`config.mk`:
```
export PLATFORM = asap7
export DESIGN_NAME = qif_spike_decoder
export DESIGN_NICKNAME = d
export VERILOG_FILES = /design/src/rtl/qif_pkg.sv /design/src/rtl/isi_fifo.sv /design/src/rtl/qif_spike_decoder.sv
export SDC_FILE = /design/constraint.sdc
export NUM_CORES = 1
export LEC_CHECK = 0
export BUFFER_PORTS_ARGS = -buffer_cell BUFx2_ASAP7_75t_R
export CAP_MARGIN = 20
export CORE_ASPECT_RATIO = 0.6
export CORE_MARGIN = 1
export CORE_UTILIZATION = 53
export CORNER = BC
export CTS_BUF_LIST = BUFx4_ASAP7_75t_R
export DETAILED_ROUTE_END_ITERATION = 7
export GPL_TIMING_DRIVEN = 0
export PLACE_DENSITY = 0.74
export SYNTH_ARGS = -nofsm -noshare
export SYNTH_HDL_FRONTEND = slang
export SYNTH_SLANG_ARGS = --single-unit
```
`constraint.sdc`:
```
# times in ps, capacitances in fF
create_clock -name clk -period 480 [get_ports clk]
set_input_delay 72 -clock clk [delete_from_list [all_inputs] [get_ports clk]]
set_output_delay 72 -clock clk [all_outputs]
set_load 2 [all_outputs]
```
`src/rtl/qif_pkg.sv`:
```
// Shared types, limits and helpers for the QIF spike decoder.
// Holds the ISI FSM state type, the ISI ceiling and the sat8 clamp.
package qif_pkg;

  typedef enum logic {
    IDLE,
    COUNT
  } isi_state_t;

  localparam int ISI_MAX = 255;
  localparam int DEF_DECAY_SHIFT = 2;
  localparam int DEF_FIFO_DEPTH = 4;

  function automatic logic signed [7:0] sat8(
    input logic signed [9:0] v
  );
    if (v > 10'sd127) begin
      return 8'sh7f;
    end else if (v < -10'sd128) begin
      return 8'sh80;
    end else begin
      return v[7:0];
    end
  endfunction

endpackage

```
`src/rtl/isi_fifo.sv`:
```
// ISI result buffer: push side with full flag, valid/ready pop side.
// Ports: clk, rst_n, push, din, full, dout (0 when empty), valid, ready.
module isi_fifo #(
  parameter int W = 8,
  parameter int DEPTH = 4
) (
  input  logic         clk,
  input  logic         rst_n,
  input  logic         push,
  input  logic [W-1:0] din,
  output logic         full,
  output logic [W-1:0] dout,
  output logic         valid,
  input  logic         ready
);

  localparam int AW = $clog2(DEPTH);

  logic [W-1:0] mem [DEPTH];
  logic [AW:0]  wp;
  logic [AW:0]  rp;
  logic         pop;
  logic         wr;

  assign valid = (wp != rp);
  // Extra pointer bit tells a wrapped writer (full) from equal (empty).
  assign full  = (wp[AW] != rp[AW]) &&
                 (wp[AW-1:0] == rp[AW-1:0]);
  assign pop   = valid & ready;
  // A pop in the same cycle frees the slot a full push needs.
  assign wr    = push & (~full | pop);
  assign dout  = valid ? mem[rp[AW-1:0]] : '0;

  always_ff @(posedge clk) begin
    if (!rst_n) begin
      wp <= '0;
      rp <= '0;
    end else begin
      if (wr) begin
        wp <= wp + 1'b1;
      end
      if (pop) begin
        rp <= rp + 1'b1;
      end
    end
  end

  always_ff @(posedge clk) begin
    if (wr) begin
      mem[wp[AW-1:0]] <= din;
    end
  end

endmodule

```
`src/rtl/qif_spike_decoder.sv`:
```
// Decodes a spike train into a decaying synaptic current and a FIFO of
// inter-spike intervals. Ports: clk, rst_n, ena, spike_in, weight,
// clr_ovf, isi_ready in; i_syn, isi, isi_valid, overflow out.
module qif_spike_decoder
  import qif_pkg::*;
#(
  parameter int DECAY_SHIFT = DEF_DECAY_SHIFT,
  parameter int FIFO_DEPTH = DEF_FIFO_DEPTH
) (
  input  logic              clk,
  input  logic              rst_n,
  input  logic              ena,
  input  logic              spike_in,
  input  logic signed [7:0] weight,
  input  logic              clr_ovf,
  input  logic              isi_ready,
  output logic signed [7:0] i_syn,
  output logic [7:0]        isi,
  output logic              isi_valid,
  output logic              overflow
);

  logic              spike_q;
  logic              evt;
  logic signed [9:0] cur_x;
  logic signed [9:0] add_x;
  logic signed [9:0] nxt;
  isi_state_t        state;
  logic [7:0]        cnt;
  logic              push;
  logic              full;
  logic              pop;
  logic              drop;

  // Rising edge only, and only while enabled.
  assign evt = spike_in & ~spike_q & ena;

  assign cur_x = {{2{i_syn[7]}}, i_syn};
  assign add_x = evt ? {{2{weight[7]}}, weight} : 10'sd0;
  assign nxt   = cur_x - (cur_x >>> DECAY_SHIFT) + add_x;

  assign push = evt & (state == COUNT);
  assign pop  = isi_valid & isi_ready;
  assign drop = push & full & ~pop;

  always_ff @(posedge clk) begin
    if (!rst_n) begin
      spike_q <= 1'b0;
    end else begin
      spike_q <= spike_in;
    end
  end

  always_ff @(posedge clk) begin
    if (!rst_n) begin
      i_syn <= '0;
    end else if (ena) begin
      i_syn <= sat8(nxt);
    end
  end

  always_ff @(posedge clk) begin
    if (!rst_n) begin
      state <= IDLE;
      cnt   <= '0;
    end else if (ena) begin
      unique case (state)
        IDLE: begin
          if (evt) begin
            state <= COUNT;
            cnt   <= 8'd1;
          end
        end
        COUNT: begin
          if (evt) begin
            cnt <= 8'd1;
          end else if (cnt != 8'(ISI_MAX)) begin
            cnt <= cnt + 8'd1;
          end
        end
        default: begin
          state <= IDLE;
          cnt   <= '0;
        end
      endcase
    end
  end

  // A drop wins over a simultaneous clear so no loss goes unreported.
  always_ff @(posedge clk) begin
    if (!rst_n) begin
      overflow <= 1'b0;
    end else if (drop) begin
      overflow <= 1'b1;
    end else if (clr_ovf) begin
      overflow <= 1'b0;
    end
  end

  isi_fifo #(
    .W     (8),
    .DEPTH (FIFO_DEPTH)
  ) u_fifo (
    .clk   (clk),
    .rst_n (rst_n),
    .push  (push),
    .din   (cnt),
    .full  (full),
    .dout  (isi),
    .valid (isi_valid),
    .ready (isi_ready)
  );

endmodule

```
; Word-level counts from Yosys, hierarchy flattened
; Memories as Yosys holds them, arrays and structs flattened. A register that Yosys moved wholly into a read port is not among the register bits.
; Cells that the tools add are included.
[totals]
out_inout_bits = 18
wordCells = 52
n_memories = 1
mem_bits_rw = 32
in_bits = 14
ff_bits = 25
[classes]
eq_ne = 6
addsub = 5
mux = 16
magnitude_cmp = 2
reduce_logical = 3
bitwise = 12
[mem_list]
columns = memory, words, word_bits, rd, rd_clocked_by_memory_dff, write_ports, line
row1 = u_fifo.mem, 4, 8, 1, 1, 1, isi_fifo.sv:19  ; logic [W-1:0] mem [DEPTH];
[ops]
columns = op, n
row1 = two-way mux 8 bit, 6
row2 = one-hot mux 8 bit (2 select lines), 1
row3 = adder 9 x 10 -> 10 bit, 1
row4 = > comparator 10 x 8 -> 1 bit (second input constant), 1
row5 = < comparator 10 x 8 -> 1 bit (second input constant), 1
row6 = two-way mux 10 bit, 1
row7 = subtractor 8 x 6 -> 9 bit, 1
row8 = adder 8 x 1 -> 8 bit (second input constant), 1
row9 = != test 8 bit (second input constant), 1
row10 = bitwise AND 1 bit, 7
row11 = adder 3 x 1 -> 3 bit (second input constant), 2
row12 = two-way mux 1 bit, 6
row13 = two-way mux 2 bit, 2
row14 = NOT 1 bit, 4
row15 = != test 3 x 2 -> 1 bit (second input constant), 1
row16 = != test 3 bit, 1
row17 = AND reduction 3 bit, 1
row18 = == test 2 bit, 1
row19 = != test 2 bit (second input constant), 1
row20 = nonzero test 2 bit, 1
row21 = logical AND 1 bit, 1
row22 = != test 1 bit, 1
row23 = bitwise OR 1 bit, 1

; Depth between registers and ports, before layout
; Gate-level depths: netlist of run 1.
[logic_depth]
word_depth = 8
mapped_depth = 13
depth_no_buf = 12

; Modules after synthesis
; A second synthesis of run 1 with hierarchy kept.
[hier_totals]
hier_cells = 391
area_unflattened_um2 = 49.033
[modules_own_cells]
columns = mod, instances, cells_per_inst, area_per_inst_um2, seq_area_each_um2
row1 = isi_fifo, 1, 234, 28.723, 11.664
row2 = qif_spike_decoder, 1, 157, 20.310, 5.540

; Worst setup path before layout of run 1
; OpenSTA, ideal clock, no wires.
[synth_path]
path_kind = input to register
startpoint = input port spike_in
endpoint = register i_syn[2]
t_arrival_ps = 364.0
path_buffers = 1
required_ps = 464.9
setup_time_ps = 15.1
slack_ps = 100.9
stages = 11
path_cell_list = AND3x4 -> BUFx2 -> NAND2x1 -> FAx1 -> OA21x2 -> AO31x2 -> AO221x1 -> AOI221x1 -> AO221x1 -> NAND2x1 -> OA21x2
[synth_via]
elab_chain_cells = 7
word_cells_on_any_way = 8
cone_classes = 1 x add/sub / 2 x order compare / 3 x mux / 2 x bitwise
[synth_rtl]
columns = item, line
row1 = "start, declared", qif_spike_decoder.sv:13  ; input logic spike_in,
row2 = bitwise AND 1 bit (*) (2 in series), qif_spike_decoder.sv:36  ; assign evt = spike_in & ~spike_q & ena;
row3 = two-way mux 10 bit (*), qif_spike_decoder.sv:39  ; assign add_x = evt ? {{2{weight[7]}}, weight} : 10'sd0;
row4 = adder 9 x 10 -> 10 bit (*), qif_spike_decoder.sv:40  ; assign nxt = cur_x - (cur_x >>> DECAY_SHIFT) + add_x;
row5 = < comparator 10 x 8 -> 1 bit, qif_pkg.sv:19  ; end else if (v < -10'sd128) begin
row6 = two-way mux 8 bit, qif_pkg.sv:19
row7 = two-way mux 8 bit (*), qif_pkg.sv:17  ; if (v > 10'sd127) begin
row8 = "end signal, assigned", qif_spike_decoder.sv:58  ; i_syn <= sat8(nxt);
row9 = "end, declared", qif_spike_decoder.sv:17  ; output logic signed [7:0] i_syn,
; Mark *: on every way between the ends. The rest lies on a longest branch, timed or not.
; A chain may end at the register's enable or synchronous reset.

; Final worst setup path of run 1
[layout_path]
startpoint = register spike_q
endpoint = register i_syn[5]
[layout_via]
elab_chain_cells = 8
word_cells_on_any_way = 9
cone_classes = 1 x add/sub / 2 x order compare / 3 x mux / 3 x bitwise
[layout_rtl]
columns = item, line
row1 = "start, declared", qif_spike_decoder.sv:23  ; logic spike_q;
row2 = "start signal, assigned", qif_spike_decoder.sv:50  ; spike_q <= spike_in;
row3 = NOT 1 bit (*), qif_spike_decoder.sv:36
row4 = bitwise AND 1 bit (*) (2 in series), qif_spike_decoder.sv:36
row5 = two-way mux 10 bit (*), qif_spike_decoder.sv:39
row6 = adder 9 x 10 -> 10 bit (*), qif_spike_decoder.sv:40
row7 = < comparator 10 x 8 -> 1 bit, qif_pkg.sv:19
row8 = two-way mux 8 bit, qif_pkg.sv:19
row9 = two-way mux 8 bit (*), qif_pkg.sv:17
; Marks and branches as above.

==> impl_metrics.csv, run 1 <==
group,metric,value,unit
run_status,status,"complete, no violations",
synth,netlist_area,48.67,µm²
sta,finalMaxSlewViolations,0,
placed_design,place_congestion,0.5516,
synth,ys.flop_type,"DFFHQNx1",
layout,diodes,0,
global_route,grt_pass1_wl,1468,µm
floorplan,start_util,54.22,%
setup_path,cp_data_arrival_time,432,ps
drt,num_vias,3455,
synth,ys_warn_count,1,
layout,finalNetCount,441,
floorplan,coreArea,89.75,µm²
global_route,grt_pass1_vias,3050,
setup_path,r2r_start,"spike_q$_SDFF_PN0_",
layout,nFillCells,505,
floorplan,die_area,135.4,µm²
pwr,power_density,15290,nW/µm²
clock_network,clock_path_buffers,2,
sta,fin_crit,394.4,ps
placed_design,port_buffers,31,
sta,period_share,82.16,%
drt,first_pass_iters,2,
drt,drtAntennaViolNets,0,
clock_network,root_buffer,"BUFx4",
setup_path,path_class,"reg -> reg",
global_route,grt_max_degree,11,
clock_network,htreeDepth,3,
global_route,overflow,0,
sta,setup_viol,0,
layout,final_cell_mix,"DFFHQNx1 (59), NAND2x1 (51), OA21x2 (49)",
placed_design,dpl.hpwl,718,µm
floorplan,die-width,14.37,µm
setup_path,worstPathRequired,518,ps
synth,ys_ff_latch,59,
layout,finalNonFillerCells,479,
sta,finalSetupTns,0,ps
floorplan,die_y,9.423,µm
clock_network,ctsHoldBuffers,0,
floorplan,rows,27,
layout,drive_gt1_share,45.41,%
sta,rsz0062_at_grt,"false",
layout,area_growth_syn_to_layout,10.64,%
setup_path,endpoint_kind,"flop",
clock_network,clkLatencyLatePin,45,ps
synth,ys_async_sr_fraction,0,%
sta,hold_viol_final,0,
setup_path,path_cells,"AND3x4 -> BUFx2 -> NAND2x1 -> FAx1 -> OA21x2 -> AO31x2 -> AO221x1 -> AOI221x1 -> AO221x1 -> NAND2x1 -> OA21x2",
setup_path,startpoint,"spike_q$_SDFF_PN0_",
worst_hold_path,hold_path_class,"reg -> reg",
drt,drt-wirelength-per-cell,1.919,µm
drt,vias_per_cell,7.213,
drt,top_layer,"M5",
job,cap_violations,0,
setup_path,critical_path_buf_inv_count,1,
clock_network,cts_tree,"done",
sta,slew_headroom,64.46,%
drt,drt-initial-drc-count,64,
placed_design,placed_cells,463,
drt,wl_m4,92,µm
drt,wl_m3,377,µm
drt,wl_m2,419,µm
pwr,vdd_drop_max,3459,µV
pwr,leakagePower,37.85,nW
setup_path,path_delay_family,"compound AO/OA/AOI/OAI gates",
clock_network,cts_resized,0,
setup_path,cp_max_fo,10,
sta,worst_slew_pin_slew,113.7,ps
clock_network,path_clk_slew,15,ps
sta,clock.fmax,2.536,GHz
synth,ys_seq_area_share,35.35,%
setup_path,critPathSlowestCell,"FAx1",
floorplan,io_pins,32,
layout,register_area,17.20,µm²
layout,layout_commonest_cell,"DFFHQNx1",
drt,routed_wl,919,µm
global_route,track_usage,8.615,%
clock_network,postCtsSetupRepairBufs,0,
synth,syn_area_per_cell,0.1288,µm²
synth,synth.distinct_cells,36,
placed_design,place_ws,41.73,ps
sta,final.setup_skew,2.548,ps
drt,drc,0,
setup_path,crit_path_start_kind,"flop",
layout,multi_input_area,28.24,µm²
synth,synth_nets,399,
synth,syn_inst,378,
setup_path,slowest_delay,79,ps
sta,layout_setup_ws,85.61,ps
worst_hold_path,hold_start,"u_fifo.mem[1][0]$_DFFE_PP_",
clock_network,cts_made_buffers,9,
clock_network,cts_sinks,59,
==> worst paths after layout <==
kind,cells after the start,end,slack (ps)
worst min-delay path,1,u_fifo.mem[1][0]$_DFFE_PP_,38
worst min register to register,1,u_fifo.mem[1][0]$_DFFE_PP_,38
worst max-delay path,11,i_syn[5]$_SDFFE_PN0P_,86
worst max register to register,11,i_syn[5]$_SDFFE_PN0P_,86
==> synth_stat cells (2+ instances only) <==
master    instances  area, µm²
OR4x1             4     0.4082
AOI221x1          2     0.4082
BUFx2            10     0.7290
AND3x1           20      1.750
AOI21x1          12      1.400
OAI21x1           5     0.5832
FAx1              7      1.429
AND2x2           27      2.362
OA21x2           49      5.001
NOR2x1            9     0.7873
NAND3x1           3     0.4811
OR3x1             5     0.4374
INVx1            41      1.793
AO221x1           3     0.4374
DFFHQNx1         59      17.20
XOR2x2            9      1.443
OA211x2          17      1.983
NAND2x1          51      4.461
BUFx3             6     0.5249
MAJx2             3     0.3937
AO21x1            6     0.5249
OR2x2             6     0.5249
XNOR2x2          11      1.764
==> sequential cells by signal, summed over array words and instances, names as in the netlist, named ones only <==
signal      flops
u_fifo.mem     32
cnt             8
i_syn           8
u_fifo.rp       3
u_fifo.wp       3
overflow        1
spike_q         1
state           1
==> per-stage QoR <==
stage	power, W	hold slack, ps	utilization, %	cell area [µm²]
3_5_place_dp	0.0007066	37.58	58.50	52.50
6_report	0.0008231	37.50	59.99	53.84
4_1_cts	0.0008212	37.84	59.99	53.84
3_3_place_gp	0.0007014	37.26	58.50	52.50
5_1_grt	0.0008472	38.63	59.99	53.84
2_1_floorplan	0.0006547	36.53	-	48.67
==> routing by layer <==
metal  GRT usage, %  up-vias
M6                0        0
M2            23.01     1872
M4            2.932       35
M1                -     1321
M7                0        -
M3            13.84      227
M5            2.441        0
==> report_power, final <==
| part | switching [W] | leakage, nW | internal [W] | total (W) |
|---|---|---|---|---|
| clock network | 0.0000695 | 0.930 | 0.0000496 | 0.000119 |
| registers | 0.0000234 | 9.24 | 0.000224 | 0.000247 |
| logic | 0.000201 | 27.7 | 0.000256 | 0.000457 |
==> area by class of cell <==
cell class / instances / area share, %
inverter: 42 / 3.439
clock inverter: 7 / 0.7853
timing repair buffer: 31 / 4.197
tap: 54 / 2.924
multi-input combinational: 260 / 52.45
buffer: 17 / 2.545
clock buffer: 9 / 1.706
sequential: 59 / 31.95
==> kinds of logic after synthesis <==
| kind of cell | synth area share [%] |
|---|---|
| buffers and inverters | 6.621 |
| AO/OA/AOI/OAI | 23.16 |
| AND/OR/NAND/NOR | 24.18 |
| XOR/XNOR | 6.950 |
| flip-flops | 35.35 |
| adder cells (fa/ha/maj) | 3.745 |
Note: power is estimated with default switching activity, not from simulation.
==> inputs of run 2 (changes only) <==
- clock period: 480 -> 387 ps (I/O delays scaled with it)
==> run 2 against run 1 <==
  * Utilization rose by 0.80 points
  * Cell area increased by 1.3%
  * First-iteration DRC count increased by 6.3%
  * Sequential share of layout area is 0.42 points lower
  * Highest routed layer unchanged
==> impl_metrics.csv, run 2 (same netlist as run 1, synthesis figures left out) <==
group,metric,value,unit
layout,multi_input_area,28.24,µm²
clock_network,htreeDepth,3,
clock_network,cts_resized,0,
global_route,grt_max_degree,11,
layout,layout_commonest_cell,"DFFHQNx1",
floorplan,die_y,9.423,µm
setup_path,cp_data_arrival_time,395,ps
global_route,grt_pass1_wl,1471,µm
sta,hold_viol_final,0,
drt,num_vias,3488,
clock_network,cts_made_buffers,9,
clock_network,root_buffer,"BUFx4",
layout,register_area,17.20,µm²
setup_path,path_cells,"AND3x4 -> NAND2x1 -> FAx1 -> INVx1 -> FAx1 -> MAJx2 -> MAJx2 -> OA21x2 -> AO221x1 -> AO21x2 -> OA211x2 -> OA21x2",
placed_design,place_congestion,0.5516,
floorplan,io_pins,32,
sta,period_share,91.05,%
layout,postLayoutCellArea,54.56,µm²
floorplan,start_util,54.22,%
worst_hold_path,hold_path_class,"in -> reg",
layout,largest_reg_flops,32,
sta,worst_slew_pin_slew,71.66,ps
setup_path,endpoint_kind,"flop",
clock_network,cts_sinks,59,
drt,top_layer,"M5",
global_route,track_usage,8.636,%
drt,drt-initial-drc-count,68,
clock_network,path_clk_slew,15,ps
layout,final_cell_mix,"DFFHQNx1 (59), NAND2x1 (51), OA21x2 (49)",
layout,area_growth_syn_to_layout,12.10,%
global_route,overflow,0,
floorplan,coreArea,89.75,µm²
layout,diodes,0,
placed_design,port_buffers,31,
sta,finalSetupTns,0,ps
run_status,status,"complete, no violations",
drt,wl_m4,92,µm
drt,vias_per_cell,7.162,
floorplan,rows,27,
setup_path,path_class,"reg -> reg",
placed_design,place_ws,-37.32,ps
layout,finalNetCount,449,
global_route,grt_pass1_vias,3062,
drt,drt-wirelength-per-cell,1.881,µm
sta,slew_headroom,77.61,%
drt,wl_m2,413,µm
drt,drc,0,
layout,nFillCells,502,
drt,routed_wl,916,µm
setup_path,critPathSlowestCell,"FAx1",
pwr,power_density,19270,nW/µm²
pwr,leakagePower,38.44,nW
setup_path,crit_path_start_kind,"flop",
clock_network,cts_tree,"done",
placed_design,place_area,52.50,µm²
sta,finalMaxSlewViolations,0,
sta,timing.hold.ws,29.85,ps
setup_path,path_delay_family,"adder cells",
job,cap_violations,0,
sta,rsz0062_at_grt,"false",
floorplan,die_area,135.4,µm²
floorplan,die-width,14.37,µm
sta,fin_crit,352.4,ps
sta,setup_viol,0,
setup_path,critical_path_buf_inv_count,1,
layout,drive_gt1_share,46.42,%
sta,final.setup_skew,2.377,ps
sta,clock.fmax,2.838,GHz
placed_design,dpl.hpwl,718,µm
setup_path,cp_max_fo,13,
drt,drtAntennaViolNets,0,
pwr,vdd_drop_max,4239,µV
setup_path,slowest_delay,48,ps
sta,layout_setup_ws,34.64,ps
drt,first_pass_iters,3,
setup_path,worstPathRequired,430,ps
clock_network,clock_path_buffers,2,
clock_network,clkLatencyLatePin,45,ps
drt,wl_m3,379,µm
[run 2: repair_timing]
action	4_1_cts	5_1_grt
setup buffers	2	7
hold buffers	0	0
setup endpoints to repair	5	6
pin swaps	1	3
[run 2: routing by layer]
metal  global-route usage, %  up-vias
M7                         0        -
M6                         0        0
M5                     2.441        0
M4                     2.932       36
M3                     13.93      212
M2                     23.01     1903
M1                         -     1337
[run 2: cell type report]
class | instances | share of cell area (%)
timing repair buffer | 40 | 5.585
sequential | 59 | 31.53
multi-input combinational | 260 | 51.76
clock buffer | 9 | 1.684
buffer | 16 | 2.378
clock inverter | 7 | 0.7750
inverter | 42 | 3.394
tap | 54 | 2.886
[run 2: worst register-to-register path: cells and delay by family, from the launching register on]
kind	cells	stage delay, ps
AOI/OAI and AO/OA	5	120
adders and majority gates	4	121
buffers and inverters	1	18
DFF	1	44
and+or+nand+nor	2	47
[run 2: metrics by stage]
step	utilization, %	total power [W]	cells
floorplan	-	0.0008120	378
global placement	58.50	0.0008699	463
detailed placement	58.50	0.0008764	463
CTS	60.19	0.001027	481
global route	60.79	0.001082	487
finish	60.79	0.001051	487
[run 2: path summary, 6_finish.rpt]
kind | start | end | slack [ps] | depth (start not counted)
setup / recovery | spike_q$_SDFF_PN0_ | i_syn[0]$_SDFFE_PN0P_ | 35 | 12
hold / removal | spike_in | spike_q$_SDFF_PN0_ | 30 | 2
setup reg to reg | spike_q$_SDFF_PN0_ | i_syn[0]$_SDFFE_PN0P_ | 35 | 12
hold reg to reg | u_fifo.mem[1][0]$_DFFE_PP_ | u_fifo.mem[1][0]$_DFFE_PP_ | 38 | 1
[run 2: power by group]
part / switching [W] / internal [W] / leakage [nW] / total, W
Combinational: 0.000256 / 0.000342 / 28.3 / 0.000598
Sequential: 0.0000283 / 0.000277 / 9.24 / 0.000306
Clock: 0.0000862 / 0.0000615 / 0.930 / 0.000148
Total: 0.000370 / 0.000681 / 38.4 / 0.00105
==> inputs of run 3 (changes only) <==
- ABC_CLOCK_PERIOD_IN_PS: unset -> 387
- HOLD_SLACK_MARGIN: unset -> 2.0
- SYNTH_HIERARCHICAL: unset -> 1
- SYNTH_MINIMUM_KEEP_SIZE: unset -> 0
==> run 3 against run 2 <==
  * Via count up 0.92%
  * Die area up 0.61%
  * Register-to-register slack worse by 26 ps
  * Clock-buffer cell count unchanged
  * Critical endpoint is now i_syn[4]$_SDFFE_PN0P_
  * Highest routed layer unchanged
==> impl_metrics.csv, run 3 <==
group,metric,value,unit
run_status,status,"complete, no violations",
clock_network,cts_sinks,59,
setup_path,slowest_delay,60,ps
layout,layout_commonest_cell,"INVx1",
worst_hold_path,hold_path_class,"in -> reg",
setup_path,cp_max_fo,10,
global_route,overflow,0,
sta,final.setup_skew,2.536,ps
sta,clock.fmax,2.644,GHz
drt,first_pass_iters,4,
setup_path,worstPathRequired,431,ps
setup_path,path_class,"reg -> reg",
sta,period_share,97.73,%
pwr,finalPower,0.0008957,W
synth,ys.flop_type,"DFFHQNx1",
drt,drt-initial-drc-count,117,
synth,ys_async_sr_fraction,0,%
setup_path,path_cells,"AND3x4 -> BUFx2 -> NAND2x1 -> FAx1 -> INVx1 -> FAx1 -> MAJx2 -> MAJx2 -> MAJx2 -> AOI21x1 -> OAI21x1 -> OR3x1 -> OA211x2",
layout,largest_reg_flops,32,
floorplan,die-width,14.42,µm
global_route,grt_pass1_wl,1517,µm
pwr,power_density,16490,nW/µm²
clock_network,cts_made_buffers,9,
synth,netlist_area,49.03,µm²
layout,drive_gt1_share,39.64,%
layout,final_core_util,60.25,%
setup_path,rrSetupSlack,9,ps
synth,syn_area_per_cell,0.1254,µm²
clock_network,root_buffer,"BUFx4",
synth,ys_seq_area_share,35.09,%
sta,finalMaxSlewViolations,0,
synth,synth_most_common_cell,"INVx1",
synth,synth_commonest_cells,"INVx1 (62), DFFHQNx1 (59), AND3x1 (35), OA21x2 (32), NAND2x1 (30)",
floorplan,die_area,136.2,µm²
floorplan,die_y,9.450,µm
setup_path,path_delay_family,"adder cells",
synth,ys_warn_count,33,
drt,drt-wirelength-per-cell,1.901,µm
sta,setup_viol,0,
sta,rsz0062_at_grt,"false",
sta,slew_headroom,72.31,%
layout,finalNetCount,455,
synth,synth_area_leaders,"DFFHQNx1 (35%), OA21x2 (6.7%), AND3x1 (6.2%)",
drt,num_vias,3520,
floorplan,coreArea,90.15,µm²
clock_network,ctsHoldBuffers,0,
pwr,leakagePower,37.91,nW
sta,fin_crit,378.2,ps
setup_path,critical_path_buf_inv_count,2,
synth,syn_inst,391,
synth,synth.distinct_cells,36,
layout,finalNonFillerCells,493,
drt,vias_per_cell,7.140,
layout,area_growth_syn_to_layout,10.76,%
setup_path,crit_path_start_kind,"flop",
drt,routed_wl,937,µm
layout,nFillCells,489,
global_route,grt_max_degree,12,
setup_path,crit_top_cell,"MAJx2",
drt,drc,0,
drt,drtAntennaViolNets,0,
placed_design,port_buffers,31,
layout,diodes,0,
clock_network,cts_tree,"done",
clock_network,htreeDepth,3,
sta,hold_viol_final,0,
clock_network,postCtsSetupRepairBufs,0,
global_route,track_usage,8.819,%
synth,synth_area_leader_cell,"DFFHQNx1",
synth,ys_ff_latch,59,
sta,layout_setup_ws,8.772,ps
setup_path,cp_data_arrival_time,422,ps
floorplan,rows,27,
placed_design,dpl.hpwl,711,µm
synth,netlist.area_leader.share,35.09,%
setup_path,critPathSlowestCell,"FAx1",
synth,synth_nets,412,
floorplan,io_pins,32,
clock_network,clkLatencyLatePin,45,ps
clock_network,path_clk_slew,15,ps
clock_network,cts_resized,0,
layout,final_cell_mix,"INVx1 (62), DFFHQNx1 (59), BUFx2 (44)",
global_route,grt_pass1_vias,3248,
placed_design,place_congestion,0.5676,
layout,multi_input_area,27.70,µm²
placed_design,placed_cells,476,
sta,worst_slew_pin_slew,88.62,ps
placed_design,place_ws,-39.49,ps
setup_path,endpoint_kind,"flop",
pwr,vdd_drop_max,3640,µV
clock_network,clock_path_buffers,2,
job,cap_violations,0,
floorplan,start_util,54.39,%
layout,register_area,17.20,µm²
[run 3: final cells by class]
cell class / count / area share [%]
Buffer: 17 / 2.497
Clock buffer: 9 / 1.691
Clock inverter: 7 / 0.8054
Inverter: 63 / 5.101
Multi-Input combinational cell: 252 / 51.01
Sequential cell: 59 / 31.68
Tap cell: 54 / 2.899
Timing Repair Buffer: 32 / 4.322
[run 3: per-stage QoR]
step	setup TNS [ps]	area, µm²	hold WS (ps)
final	0	54.31	26.59
after global routing	0	54.31	24.61
after CTS	0	54.22	25.60
after detailed placement	-240.7	52.87	44.55
after global placement	-219.6	52.87	44.55
after floorplan	0	49.03	43.65
[run 3: worst paths after layout]
path,from,end,depth (start not counted)
max,spike_q$_SDFF_PN0_,i_syn[4]$_SDFFE_PN0P_,13
min,spike_in,spike_q$_SDFF_PN0_,2
max reg2reg,spike_q$_SDFF_PN0_,i_syn[4]$_SDFFE_PN0P_,13
min reg2reg,u_fifo/mem[2][1]$_DFFE_PP_,u_fifo/mem[2][1]$_DFFE_PP_,2
[run 3: per-layer routing]
metal	wire [µm]	global-route usage (%)	vias up
M4	106	2.104	35
M7	0	0	-
M5	29	2.776	0
M2	427	23.96	1893
M1	-	-	1371
M3	374	14.32	221
M6	0	0	0
[run 3: kinds of logic (layout without fill, tap and decap cells)]
logic type | after synthesis | count (layout) | synth area share, %
compound gates | 103 | 103 | 22.90
xor+xnor | 23 | 23 | 7.583
fa+ha+maj | 13 | 13 | 4.520
buf+inv | 80 | 128 | 8.415
flops | 59 | 59 | 35.09
simple gates | 113 | 113 | 21.50
[run 3: where the power goes]
part	switching (W)	internal (W)	leakage, nW	total (W)
combinational	0.000214	0.000260	27.3	0.000474
sequential	0.0000150	0.000257	9.69	0.000272
clock	0.0000876	0.0000620	0.946	0.000150
[run 3: worst reg2reg max path: stages, from the launching register on]
cell and delay (ps):
DFFHQNx1 39, AND3x4 25, BUFx2 29, NAND2x1 14
FAx1 60, INVx1 19, FAx1 25, MAJx2 26
MAJx2 23, MAJx2 22, AOI21x1 14, OAI21x1 15
OR3x1 33, OA211x2 34
